$ cat config.mk
export PLATFORM = asap7
export DESIGN_NAME = game_fsm_flat
export DESIGN_NICKNAME = d
export VERILOG_FILES = /design/src/rtl/game_pkg.sv /design/src/rtl/game_fsm_if.sv /design/src/rtl/frame_timer.sv /design/src/rtl/game_fsm.sv /design/src/flat_wrapper.sv
export SDC_FILE = /design/constraint.sdc
export NUM_CORES = 1
export LEC_CHECK = 0
export ABC_AREA = 1
export BUFFER_PORTS_ARGS = -buffer_cell BUFx3_ASAP7_75t_R
export CAP_MARGIN = 20
export CORE_MARGIN = 1
export CORE_UTILIZATION = 40
export CORNER = BC
export CTS_CLUSTER_DIAMETER = 15
export CTS_CLUSTER_SIZE = 20
export DETAILED_ROUTE_END_ITERATION = 10
export PLACE_DENSITY_LB_ADDON = 0.2
export SLEW_MARGIN = 10
export SYNTH_ARGS = -nofsm -noshare
export SYNTH_HDL_FRONTEND = slang
export SYNTH_SLANG_ARGS = --single-unit
$ cat constraint.sdc
# times in ps, capacitances in fF
create_clock -name clock -period 220 [get_ports clock]
set_clock_uncertainty 5 [all_clocks]
set_input_delay 44 -clock clock [delete_from_list [all_inputs] [get_ports clock]]
set_output_delay 44 -clock clock [all_outputs]
set_load 5 [all_outputs]
$ cat src/rtl/game_pkg.sv
`default_nettype none
// ============================================================================
// Module      : game_pkg
// Description : Shared state encoding and default timing constants for the
//               breakout-style game sequencer.
// Revision    : 1.0 - initial release
// ============================================================================
package game_pkg;

    typedef enum logic [2:0] {
        ST_IDLE  = 3'd0,
        ST_SERVE = 3'd1,
        ST_PLAY  = 3'd2,
        ST_LOST  = 3'd3,
        ST_CLEAR = 3'd4,
        ST_OVER  = 3'd5
    } game_state_t;

    localparam int c_lives_init   = 3;
    localparam int c_lost_frames  = 60;
    localparam int c_clear_frames = 90;
    localparam int c_blink_shift  = 5;

    // Countdown register width; covers frame counts up to 256.
    localparam int c_frame_cnt_w  = 8;

    localparam logic [1:0] c_lives_max = 2'd3;
    localparam logic [2:0] c_level_max = 3'd7;

    // Bonus life awarded on level wrap, saturating at the display maximum.
    function automatic logic [1:0] lives_bonus(input logic [1:0] lives);
        return (lives == c_lives_max) ? lives : lives + 2'd1;
    endfunction

endpackage
`default_nettype wire

$ cat src/rtl/game_fsm_if.sv
`default_nettype none
// ============================================================================
// Module      : game_fsm_if
// Description : Event inputs and compositor/status outputs of the game
//               sequencer. The master side drives game events, the slave
//               side is the sequencer itself.
// Revision    : 1.0 - initial release
// ============================================================================
interface game_fsm_if;

    logic       frame_tick;
    logic       start_btn;
    logic       ball_lost;
    logic       blocks_cleared;
    logic       init;
    logic       dead;
    logic       playing;
    logic       launch;
    logic [1:0] lives;
    logic [2:0] level;
    logic       banner;

    modport master (
        output frame_tick, start_btn, ball_lost, blocks_cleared,
        input  init, dead, playing, launch, lives, level, banner
    );

    modport slave (
        input  frame_tick, start_btn, ball_lost, blocks_cleared,
        output init, dead, playing, launch, lives, level, banner
    );

endinterface
`default_nettype wire

$ cat src/rtl/frame_timer.sv
`default_nettype none
// ============================================================================
// Module      : frame_timer
// Description : Loadable frame countdown. Decrements once per frame tick while
//               enabled and stops at zero. A load always wins over a tick in
//               the same cycle so the loaded value is never pre-decremented.
// Revision    : 1.0 - initial release
// ============================================================================
module frame_timer #(
    parameter int WIDTH = 8
) (
    input  wire logic             clock,
    input  wire logic             reset,
    input  wire logic             load,
    input  wire logic [WIDTH-1:0] load_value,
    input  wire logic             frame_tick,
    input  wire logic             enable,
    output logic                  at_zero
);

    logic [WIDTH-1:0] r_count;

    // Countdown register: load has priority, decrement holds at zero.
    always_ff @(posedge clock) begin
        if (reset) begin
            r_count <= '0;
        end else if (load) begin
            r_count <= load_value;
        end else if (enable && frame_tick && (r_count != '0)) begin
            r_count <= r_count - {{(WIDTH-1){1'b0}}, 1'b1};
        end
    end

    assign at_zero = (r_count == '0);

endmodule
`default_nettype wire

$ cat src/rtl/game_fsm.sv
`default_nettype none
// ============================================================================
// Module      : game_fsm
// Description : Game sequencer: title, serve, play, ball-lost and
//               level-clear pauses, game over. Tracks lives and level, drives
//               registered compositor controls and a blinking banner enable.
// Revision    : 1.0 - initial release
// ============================================================================
module game_fsm
    import game_pkg::*;
#(
    parameter int LIVES_INIT   = c_lives_init,
    parameter int LOST_FRAMES  = c_lost_frames,
    parameter int CLEAR_FRAMES = c_clear_frames,
    parameter int BLINK_SHIFT  = c_blink_shift
) (
    input  wire logic  clock,
    input  wire logic  reset,
    game_fsm_if.slave  bus
);

    localparam logic [c_frame_cnt_w-1:0] c_lost_load  = c_frame_cnt_w'(LOST_FRAMES - 1);
    localparam logic [c_frame_cnt_w-1:0] c_clear_load = c_frame_cnt_w'(CLEAR_FRAMES - 1);
    localparam logic [1:0]               c_lives_load = 2'(LIVES_INIT);

    game_state_t r_state;
    game_state_t w_state_next;

    logic [1:0]  r_lives;
    logic [1:0]  w_lives_next;
    logic [2:0]  r_level;
    logic [2:0]  w_level_next;

    // Set only once start_btn has been seen low since reset, so a button held
    // through reset release is not mistaken for a press.
    logic        r_btn_low;
    logic        w_press;

    logic        w_launch_next;
    logic        w_timer_load;
    logic [c_frame_cnt_w-1:0] w_timer_value;
    logic        w_timer_en;
    logic        w_timer_zero;
    logic        w_countdown_done;

    logic [BLINK_SHIFT:0] r_blink;
    logic [BLINK_SHIFT:0] w_blink_next;

    logic        r_init;
    logic        r_dead;
    logic        r_playing;
    logic        r_launch;
    logic        r_banner;

    assign w_press          = bus.start_btn & r_btn_low;
    assign w_timer_en       = (r_state == ST_LOST) || (r_state == ST_CLEAR);
    assign w_countdown_done = bus.frame_tick & w_timer_zero;
    assign w_blink_next     = bus.frame_tick ? r_blink + {{BLINK_SHIFT{1'b0}}, 1'b1} : r_blink;

    frame_timer #(
        .WIDTH (c_frame_cnt_w)
    ) u_frame_timer (
        .clock      (clock),
        .reset      (reset),
        .load       (w_timer_load),
        .load_value (w_timer_value),
        .frame_tick (bus.frame_tick),
        .enable     (w_timer_en),
        .at_zero    (w_timer_zero)
    );

    // Start button history used for press (rising edge) detection.
    always_ff @(posedge clock) begin
        if (reset) begin
            r_btn_low <= 1'b0;
        end else begin
            r_btn_low <= ~bus.start_btn;
        end
    end

    // Free-running frame counter feeding the banner blink.
    always_ff @(posedge clock) begin
        if (reset) begin
            r_blink <= '0;
        end else begin
            r_blink <= w_blink_next;
        end
    end

    // State, lives and level registers.
    always_ff @(posedge clock) begin
        if (reset) begin
            r_state <= ST_IDLE;
            r_lives <= 2'd0;
            r_level <= 3'd0;
        end else begin
            r_state <= w_state_next;
            r_lives <= w_lives_next;
            r_level <= w_level_next;
        end
    end

    // Next-state, lives/level update and countdown load decode.
    always_comb begin
        w_state_next  = r_state;
        w_lives_next  = r_lives;
        w_level_next  = r_level;
        w_launch_next = 1'b0;
        w_timer_load  = 1'b0;
        w_timer_value = '0;
        case (r_state)
            ST_IDLE: begin
                if (w_press) begin
                    w_lives_next = c_lives_load;
                    w_level_next = 3'd0;
                    w_state_next = ST_SERVE;
                end
            end
            ST_SERVE: begin
                if (w_press) begin
                    w_launch_next = 1'b1;
                    w_state_next  = ST_PLAY;
                end
            end
            ST_PLAY: begin
                // Clearing the board wins over a simultaneous lost ball.
                if (bus.blocks_cleared) begin
                    w_timer_load  = 1'b1;
                    w_timer_value = c_clear_load;
                    w_state_next  = ST_CLEAR;
                end else if (bus.ball_lost) begin
                    if (r_lives != 2'd0) begin
                        w_lives_next = r_lives - 2'd1;
                    end
                    w_timer_load  = 1'b1;
                    w_timer_value = c_lost_load;
                    w_state_next  = ST_LOST;
                end
            end
            ST_LOST: begin
                if (w_countdown_done) begin
                    w_state_next = (r_lives != 2'd0) ? ST_SERVE : ST_OVER;
                end
            end
            ST_CLEAR: begin
                if (w_countdown_done) begin
                    if (r_level == c_level_max) begin
                        w_level_next = 3'd0;
                        w_lives_next = lives_bonus(r_lives);
                    end else begin
                        w_level_next = r_level + 3'd1;
                    end
                    w_state_next = ST_SERVE;
                end
            end
            ST_OVER: begin
                if (w_press) begin
                    w_state_next = ST_IDLE;
                end
            end
            default: begin
                w_state_next = ST_IDLE;
            end
        endcase
    end

    // Registered compositor controls, decoded from the state being entered.
    always_ff @(posedge clock) begin
        if (reset) begin
            r_init    <= 1'b1;
            r_dead    <= 1'b0;
            r_playing <= 1'b0;
            r_launch  <= 1'b0;
            r_banner  <= 1'b0;
        end else begin
            r_init    <= (w_state_next == ST_IDLE);
            r_dead    <= (w_state_next == ST_LOST) || (w_state_next == ST_OVER);
            r_playing <= (w_state_next == ST_PLAY);
            r_launch  <= w_launch_next;
            r_banner  <= ((w_state_next == ST_IDLE) || (w_state_next == ST_OVER))
                         ? w_blink_next[BLINK_SHIFT] : 1'b0;
        end
    end

    assign bus.init    = r_init;
    assign bus.dead    = r_dead;
    assign bus.playing = r_playing;
    assign bus.launch  = r_launch;
    assign bus.lives   = r_lives;
    assign bus.level   = r_level;
    assign bus.banner  = r_banner;

endmodule
`default_nettype wire
$ cat src/flat_wrapper.sv
// flat-port wrapper written by rule: the top's interface ports become plain ports
module game_fsm_flat import game_pkg::*;
#(
    parameter int LIVES_INIT   = c_lives_init,
    parameter int LOST_FRAMES  = c_lost_frames,
    parameter int CLEAR_FRAMES = c_clear_frames,
    parameter int BLINK_SHIFT  = c_blink_shift
)
  (clock, reset, bus_frame_tick, bus_start_btn, bus_ball_lost, bus_blocks_cleared, bus_init, bus_dead, bus_playing, bus_launch, bus_lives, bus_level, bus_banner);
  game_fsm_if bus_i ();
  input  wire logic clock;
  input  wire logic reset;
  input wire logic [$bits(bus_i.frame_tick)-1:0] bus_frame_tick;
  input wire logic [$bits(bus_i.start_btn)-1:0] bus_start_btn;
  input wire logic [$bits(bus_i.ball_lost)-1:0] bus_ball_lost;
  input wire logic [$bits(bus_i.blocks_cleared)-1:0] bus_blocks_cleared;
  output wire logic [$bits(bus_i.init)-1:0] bus_init;
  output wire logic [$bits(bus_i.dead)-1:0] bus_dead;
  output wire logic [$bits(bus_i.playing)-1:0] bus_playing;
  output wire logic [$bits(bus_i.launch)-1:0] bus_launch;
  output wire logic [$bits(bus_i.lives)-1:0] bus_lives;
  output wire logic [$bits(bus_i.level)-1:0] bus_level;
  output wire logic [$bits(bus_i.banner)-1:0] bus_banner;
  assign bus_i.frame_tick = bus_frame_tick;
  assign bus_i.start_btn = bus_start_btn;
  assign bus_i.ball_lost = bus_ball_lost;
  assign bus_i.blocks_cleared = bus_blocks_cleared;
  assign bus_init = bus_i.init;
  assign bus_dead = bus_i.dead;
  assign bus_playing = bus_i.playing;
  assign bus_launch = bus_i.launch;
  assign bus_lives = bus_i.lives;
  assign bus_level = bus_i.level;
  assign bus_banner = bus_i.banner;
  game_fsm #(.LIVES_INIT(LIVES_INIT), .LOST_FRAMES(LOST_FRAMES), .CLEAR_FRAMES(CLEAR_FRAMES), .BLINK_SHIFT(BLINK_SHIFT)) u_core (.clock(clock), .reset(reset), .bus(bus_i));
endmodule
# Word-level counts from Yosys, hierarchy flattened
# Cells that the tools add are included.
dict set report totals {
  reg_bits 28
  input_bits 6
  output_inout_bits 10
  wordCells 87
}
dict set report classes {
  n_addsub 5
  eq_ne 17
  n_mux 31
  bitwise 5
  n_reduce_logical 17
}
# op count
set ops {}
lappend ops {{3-bit 2-to-1 mux} 11}
lappend ops {{8-bit 2-to-1 mux} 4}
lappend ops {{3-bit one-hot mux with 6 select lines} 1}
lappend ops {{2-bit 2-to-1 mux} 7}
lappend ops {{3-bit by 2-bit equality test with 1-bit output (second input constant)} 4}
lappend ops {{3-bit equality test (second input constant)} 4}
lappend ops {{6-bit 2-to-1 mux} 2}
lappend ops {{8-bit zero test} 1}
lappend ops {{2-bit != test (second input constant)} 4}
lappend ops {{8-bit AND reduction} 1}
lappend ops {{8-bit nonzero test} 1}
lappend ops {{8-bit by 1-bit subtractor with 8-bit output (second input constant)} 1}
lappend ops {{6-bit by 1-bit adder with 6-bit output (second input constant)} 1}
lappend ops {{3-bit zero test} 2}
lappend ops {{2-bit by 1-bit != test with 1-bit output (second input constant)} 3}
lappend ops {{2-bit one-hot mux with 3 select lines} 1}
lappend ops {{3-bit one-hot mux with 2 select lines} 1}
lappend ops {{2-bit nonzero test} 3}
lappend ops {{1-bit 2-to-1 mux} 4}
lappend ops {{2-bit OR reduction} 2}
lappend ops {{3-bit by 1-bit adder with 3-bit output (second input constant)} 1}
lappend ops {{3-bit by 1-bit equality test with 1-bit output (second input constant)} 1}
lappend ops {{1-bit logical OR} 3}
lappend ops {{1-bit inverter} 3}
lappend ops {{7 further kinds} 9}

# Longest topological paths before layout
# Gate-level depths: netlist (run 1).
dict set report logic_depth {
  ltp_word 8
  mapped_depth 10
  depth_no_buf 9
}

# Hierarchy
# A second synthesis (run 1) with hierarchy kept.
dict set report unflattened {
  cells_unflattened 226
  hier_area_um2 27.192
}
# mod n_inst cells_each area_per_inst_um2 seq_area_each_um2
set by_module_without_submodules {}
lappend by_module_without_submodules {game_fsm 1 154 18.108 5.832}
lappend by_module_without_submodules {frame_timer 1 72 9.083 2.333}

# Least setup slack after synthesis (run 1)
# No wires, ideal clock.
dict set report synth_timing {
  path_type {register to register}
  startpoint {register u_core.u_frame_timer.r_count[0]}
  endpoint {register u_core.u_frame_timer.r_count[1]}
  setup_ps 13.9
  t_arrival_ps 173.7
  required_ps 201.1
  setup_slack_ps 27.4
  path_stages_with_launch 9
  path_buffers 0
  synth_period_minus_slack_ps 192.6
  path_cell_list {DFFHQNx1 NAND2x2 NOR2x2 NAND2x1 INVx1 NOR2x2 NOR2x2 OR3x1 AOI21x1}
}
dict set report synth_between {
  elab_chain_len 3
  word_cells_on_any_way 6
  classes_between {1 x add/sub; 2 x mux; 3 x reduce/logical}
}
# item line
set synth_lines {}
lappend synth_lines {{start: declaration} frame_timer.sv:21} ;# logic [WIDTH-1:0] r_count;
lappend synth_lines {{start signal: assignment} frame_timer.sv:28} ;# r_count <= load_value;
lappend synth_lines {{start signal: assignment} frame_timer.sv:30} ;# r_count <= r_count - {{(WIDTH-1){1'b0}}, 1'b1};
lappend synth_lines {{8-bit by 1-bit subtractor with 8-bit output / 8-bit nonzero test (equally long branches)} {frame_timer.sv:30, frame_timer.sv:29}}
lappend synth_lines {{8-bit 2-to-1 mux / 1-bit logical AND (equally long branches)} frame_timer.sv:29} ;# end else if (enable && frame_tick && (r_count != '0)) begin
lappend synth_lines {{8-bit 2-to-1 mux / 2-bit nonzero test (equally long branches)} --}
# Several ways; a longest one is shown, not always the timed one. The select of a mux whose other input is x is not followed.
# A chain may end at the register's enable or synchronous reset.

# Worst setup path in the final report (run 1)
dict set report layout_timing {
  startpoint {register u_core.r_state[0]}
  endpoint {register u_core.u_frame_timer.r_count[1]}
}
dict set report layout_between {
  elab_chain_len 5
  word_cells_on_any_way 10
  classes_between {3 x eq/ne; 3 x mux; 4 x reduce/logical}
}
# item line
set layout_lines {}
lappend layout_lines {{start: declaration} game_fsm.sv:26} ;# game_state_t r_state;
lappend layout_lines {{start signal: assignment} game_fsm.sv:97} ;# r_state <= w_state_next;
lappend layout_lines {{3-bit by 2-bit equality test with 1-bit output / 3-bit equality test (equally long branches)} game_fsm.sv:56} ;# assign w_timer_en = (r_state == ST_LOST) || (r_state == ST_CLEAR);
lappend layout_lines {{1-bit logical OR} game_fsm.sv:56}
lappend layout_lines {{1-bit logical AND (2 in series)} frame_timer.sv:29}
lappend layout_lines {{2-bit nonzero test (no line)} --}
# Several ways; a longest one is shown, not always the timed one.

==> results of run 1 <==
worst register-to-register path, stage delays in order (launching register included):
cell and delay [ps]:
DFFHQNx1 57, AND3x1 41, OAI21x1 19, NOR2x2 21, NOR2x2 18, OR3x1 25, AOI21x1 9
cells in the mapped netlist, types with 3 or more instances:
cell type / n / share of area (%)
NOR2x2: 3 / 1.9
AND3x1: 12 / 4.5
NAND2x1: 31 / 12
AOI21x1: 14 / 7.0
OA21x2: 8 / 3.5
DFFHQNx1: 28 / 35
NOR2x1: 23 / 8.6
AND2x2: 8 / 3.0
OAI21x1: 11 / 5.5
INVx1: 37 / 6.9
AO21x1: 6 / 2.3
cells by family after synthesis:
| group | count (synthesis) |
|---|---|
| AOI/OAI and AO/OA | 43 |
| xor gates and xnor gates | 2 |
| buffers and inverters | 43 |
| DFF | 28 |
| and+or+nand+nor | 85 |
registers in the layout, indices dropped and copies added (netlist names):
name	cells
u_core.bus.playing	1
u_core.r_btn_low	1
u_core.bus.dead	1
u_core.u_frame_timer.r_count	8
u_core.bus.init	1
u_core.bus.banner	1
u_core.bus.launch	1
u_core.r_blink	6
u_core.bus.level	3
u_core.r_state	3
u_core.bus.lives	2
metal layers:
layer	track usage, %	vias up
M7	0	-
M6	0	0
M5	1.419	0
M4	1.858	10
M3	9.358	53
M2	12.92	792
M1	-	665
layout make-up:
class                      count  area (um^2)  share of cell area [%]
clock inverter                 1      0.07290                  0.2761
clock buffer                   3       0.2187                  0.8283
tap                           54        1.575                   5.964
timing repair buffer          19        1.662                   6.295
multi-input combinational    130        12.98                   49.14
inverter                      39        1.735                   6.571
sequential                    28        8.165                   30.92
worst max-delay path by stage:
stage	start	endpoint	slack [ps]	cells after the start
floorplan	u_core.u_frame_timer.r_count[0]	u_core.u_frame_timer.r_count[1]	27	8
global placement	u_core.u_frame_timer.r_count[0]	u_core.u_frame_timer.r_count[1]	21	8
detailed placement	u_core.u_frame_timer.r_count[0]	u_core.u_frame_timer.r_count[1]	18	8
CTS	u_core.r_state[0]	u_core.u_frame_timer.r_count[1]	14	6
global route	u_core.r_state[0]	u_core.u_frame_timer.r_count[5]	5	7
finish	u_core.r_state[0]	u_core.u_frame_timer.r_count[1]	14	6
power groups by stage:
stage                     Clock, mW  Sequential, mW  Combinational [mW]
after floorplan                   0           0.218              0.0931
after global placement            0           0.219               0.111
after detailed placement          0           0.219               0.111
after CTS                    0.0857           0.211               0.111
after global routing         0.0902           0.212               0.117
final                        0.0828           0.211               0.111
==> impl_metrics.yaml, run 1 <==
outcome:
  outcome: "completed"
finish:
  fin_cells: 274
  final_area_um2: 26.40
  n_antenna_cell: 0
  final_common_cell: "INVx1"
  syn_to_final_growth_pct: 13.26
  post-route-util_pct: 47.91
  final_cell_mix: "INVx1, NAND2x1, DFFHQNx1"
  fill_cells: 321
  final_nets: 227
  layout-drive-gt1-share_pct: 22.73
run:
  maxCapViolations: 0
placed_design:
  pre_cts_slack_ps: 18.15
  dp.cells: 270
  place.gp.congestion: 0.4874
  port_buffers: 15
  placed_area_um2: 26.11
  dpl.hpwl_um: 283.5
timing:
  finalSetupTns_ps: 0
  rsz0062_at_grt: "no"
  worst_pin_slew_ps: 83.22
  fmax_ghz: 4.850
  slew-limit-headroom_pct: 73.99
  drv_slew: 0
  fin_crit_sh_pct: 93.73
  report.final.hold_viol_count: 0
  setup_viol: 0
  setup_slack_ps: 13.80
  period_minus_slack_ps: 206.2
  timing.hold.ws_ps: 3.476
synthesis:
  synthFlopType: "DFFHQNx1"
  yosys.area_share.adder_pct: 0
  synthArstFlopShare_pct: 0
  synthSimpleGateAreaFrac_pct: 33.71
  synth.distinct_cells: 25
  avgSynthCellArea_um2: 0.1160
  synth_nets: 207
  synth_seq_cells: 28
  synth_compound_area_share_pct: 20.58
  syn_area_um2: 23.31
  netlist_instances: 201
  yosys_warnings: 1
  synth_xor_xnor_area_share_pct: 1.376
  yosysSeqAreaShare_pct: 35.02
  synth_comb_area_leader: "simple AND/OR/NAND/NOR gates"
worst_setup_path:
  end_kind: "flip-flop"
  critPathRequiredTime_ps: 243
  max_stage_delay_ps: 57
  reg2reg_to: "u_core.u_frame_timer.r_count[1]"
  r2r_cells: 6
  rrSetupSlack_ps: 14
  crit_type: "flip-flop to flip-flop"
  cpMostUsedCell: "NOR2x2"
  critPathLaunchType: "flip-flop"
  crit_path_top_delay_cell: "DFFHQNx1"
  worstPathMaxFanout: 7
  path_buf_inv: 0
  cp_cell_sequence: "AND3x1, OAI21x1, NOR2x2, NOR2x2, OR3x1, AOI21x1"
  r2r-start: "u_core.r_state[0]"
  path_delay_family: "simple AND/OR/NAND/NOR gates"
  worstPathArrival_ps: 229
worst_hold_path:
  holdPathEnd: "u_core.r_btn_low"
  hp-class: "primary input to flip-flop"
  worstHoldPathCells: 2
  min-delay-start: "bus_start_btn"
cts:
  cts.sinks: 28
  clock_latency_ps: 39
  ctsRootBufferMaster: "BUFx2"
  cts_tree: "done"
  cts_buffers: 3
  ctsResizeCount: 0
  clockBufferDepth: 2
  htreeDepth: 1
  path_clk_slew_ps: 37
  postCtsHoldBufs: 0
  cts_setup_buffers: 0
detailed_routing:
  wl_m3_um: 159
  routed.top_layer: "M5"
  drt-total-wl_um: 357
  drtIter0Drc: 10
  via_per_inst: 5.547
  antenna_left: 0
  first_pass_iters: 2
  wl_per_cell_um: 1.303
  dr_wl_m4_um: 30
  num_vias: 1520
  drt-m2-wl_um: 160
  drc: 0
power_and_ir_drop:
  switchingPower_mw: 0.1388
  seq_power_share_pct: 52.2
  total_leakage_power_nw: 16.88
  swShare_pct: 34.30
  pwr-share-comb_pct: 27.4
  powerDensity_nw_per_um2: 15320
  total_power_mw: 0.4046
  p_int_mw: 0.2658
  ir_drop_uv: 2904
  clkPwrFrac_pct: 20.5
die:
  fp.dieArea_um2: 92.81
  core_um2: 55.11
  io_pins: 16
  die-height_um: 9.634
  rows: 27
  initial_utilization_pct: 42.30
  chipWidth_um: 9.634
global_route:
  track_usage_pct: 5.225
  grt_max_degree: 17
  grt_first_pass_wirelength_um: 620
  grt_pass1_vias: 1457
  grt_overflow: 0
No activity file was read; power rests on OpenSTA's default activity.
==> inputs of run 2 (changes only) <==
--- a/config.mk
+++ b/config.mk
@@ -11,9 +11,11 @@
 export CORE_MARGIN = 1
 export CORE_UTILIZATION = 40
 export CORNER = BC
+export CTS_BUF_LIST = BUFx4_ASAP7_75t_R BUFx8_ASAP7_75t_R
 export CTS_CLUSTER_DIAMETER = 15
 export CTS_CLUSTER_SIZE = 20
 export DETAILED_ROUTE_END_ITERATION = 10
+export GPL_ROUTABILITY_DRIVEN = 1
 export PLACE_DENSITY_LB_ADDON = 0.2
 export SLEW_MARGIN = 10
 export SYNTH_ARGS = -nofsm -noshare
==> impl_metrics.yaml, run 2 (same netlist as run 1, synthesis figures left out) <==
worst_hold_path:
  min-delay-start: "bus_start_btn"
  worstHoldPathCells: 2
  hp-class: "primary input to flip-flop"
power_and_ir_drop:
  switchingPower_mw: 0.1390
  total_leakage_power_nw: 16.98
  p_int_mw: 0.2793
  seq_power_share_pct: 50.3
  powerDensity_nw_per_um2: 15790
  swShare_pct: 33.23
  clkPwrFrac_pct: 23.2
  ir_drop_uv: 3235
  pwr-share-comb_pct: 26.5
detailed_routing:
  drtIter0Drc: 9
  drt-total-wl_um: 355
  antenna_left: 0
  num_vias: 1501
  first_pass_iters: 2
  via_per_inst: 5.478
  drc: 0
  wl_per_cell_um: 1.296
global_route:
  grt_overflow: 0
  grt_first_pass_wirelength_um: 624
  track_usage_pct: 5.273
  grt_max_degree: 17
  grt_pass1_vias: 1463
worst_setup_path:
  cp.depth: 8
  r2r_cells: 8
  critPathLaunchType: "flip-flop"
  r2r-start: "u_core.u_frame_timer.r_count[0]"
  endpoint: "u_core.u_frame_timer.r_count[1]"
  rrSetupSlack_ps: 16
  max_stage_delay_ps: 46
  reg2reg_to: "u_core.u_frame_timer.r_count[1]"
  cpMostUsedCell: "NOR2x2"
  critPathRequiredTime_ps: 248
  crit_type: "flip-flop to flip-flop"
  critPathLaunch: "u_core.u_frame_timer.r_count[0]"
  worstPathMaxFanout: 7
  end_kind: "flip-flop"
  path_delay_family: "simple AND/OR/NAND/NOR gates"
  crit_path_top_delay_cell: "DFFHQNx1"
  cp_cell_sequence: "NAND2x2, NOR2x2, NAND2x1, INVx1, NOR2x2, NOR2x2, OR3x1, AOI21x1"
  path_buf_inv: 1
  worstPathArrival_ps: 232
placed_design:
  place.gp.congestion: 0.4874
  dpl.hpwl_um: 283.5
  pre_cts_slack_ps: 18.15
  dp.cells: 270
  port_buffers: 15
finish:
  largest_register: "u_core.u_frame_timer.r_count"
  syn_to_final_growth_pct: 13.64
  final_nets: 227
  n_antenna_cell: 0
  largest_reg_flops: 8
  largest_registers: "u_core.u_frame_timer.r_count: 8 flops, u_core.r_blink: 6 flops"
  final_common_cell: "INVx1"
  layout-drive-gt1-share_pct: 22.73
  final_cell_mix: "INVx1, NAND2x1, DFFHQNx1"
  post-route-util_pct: 48.07
  fin_cells: 274
timing:
  report.final.hold_viol_count: 0
  drv_slew: 0
  fin_crit_sh_pct: 92.57
  slew-limit-headroom_pct: 73.89
  period_minus_slack_ps: 203.6
  timing.hold.ws_ps: 1.670
  setup_slack_ps: 16.35
  rsz0062_at_grt: "no"
  setup_viol: 0
  finalSetupTns_ps: 0
  worst_pin_slew_ps: 83.57
  fmax_ghz: 4.910
cts:
  cts_setup_buffers: 0
  cts_tree: "done"
  cts_buffers: 3
  clock_latency_ps: 41
  ctsRootBufferMaster: "BUFx4"
  ctsResizeCount: 0
  cts.sinks: 28
  clockBufferDepth: 2
  htreeDepth: 1
  path_clk_slew_ps: 23
  postCtsHoldBufs: 0
die:
  io_pins: 16
  rows: 27
  chipWidth_um: 9.634
  core_um2: 55.11
  die-height_um: 9.634
  fp.dieArea_um2: 92.81
  initial_utilization_pct: 42.30
run:
  maxCapViolations: 0
outcome:
  outcome: "completed"
-- run 2: cell type report --
cell class | count | area (um^2)
Fill cell | 321 | 28.62
Sequential cell | 28 | 8.165
Inverter | 39 | 1.735
Clock buffer | 3 | 0.3062
Timing Repair Buffer | 19 | 1.662
Tap cell | 54 | 1.575
Clock inverter | 1 | 0.07290
Multi-Input combinational cell | 130 | 12.98
-- run 2: metrics by stage --
stage                     instance area, um^2  total power, mW
after global placement                  26.11           0.3298
after CTS                               26.49           0.4214
after floorplan                         23.31           0.3110
after detailed placement                26.11           0.3296
after global routing                    26.49           0.4326
final                                   26.49           0.4184
-- run 2: per-layer routing --
metal | share of wire (%) | up-vias | routed length, um | GRT usage [%]
M2 | 44 | 768 | 157 | 12.96
M6 | 0 | 0 | 0 | 0
M3 | 44 | 57 | 157 | 9.427
M1 | - | 665 | - | -
M4 | 9.0 | 11 | 32 | 1.858
M5 | 2.0 | 0 | 7 | 1.561
M7 | 0 | - | 0 | 0
-- run 2: worst min-delay path by stage --
stage,end,slack (ps)
2_1_floorplan,u_core.r_btn_low,35
4_1_cts,u_core.r_btn_low,1
6_report,u_core.r_btn_low,2
5_1_grt,u_core.r_btn_low,0.05
3_5_place_dp,u_core.r_blink[1],43
3_3_place_gp,u_core.r_blink[3],43
-- run 2: power groups by stage --
stage / registers [mW] / logic (mW) / clock network (mW)
after floorplan: 0.218 / 0.0931 / 0
after global placement: 0.219 / 0.111 / 0
after detailed placement: 0.219 / 0.111 / 0
after CTS: 0.211 / 0.111 / 0.0994
after global routing: 0.211 / 0.117 / 0.105
final: 0.211 / 0.111 / 0.0971
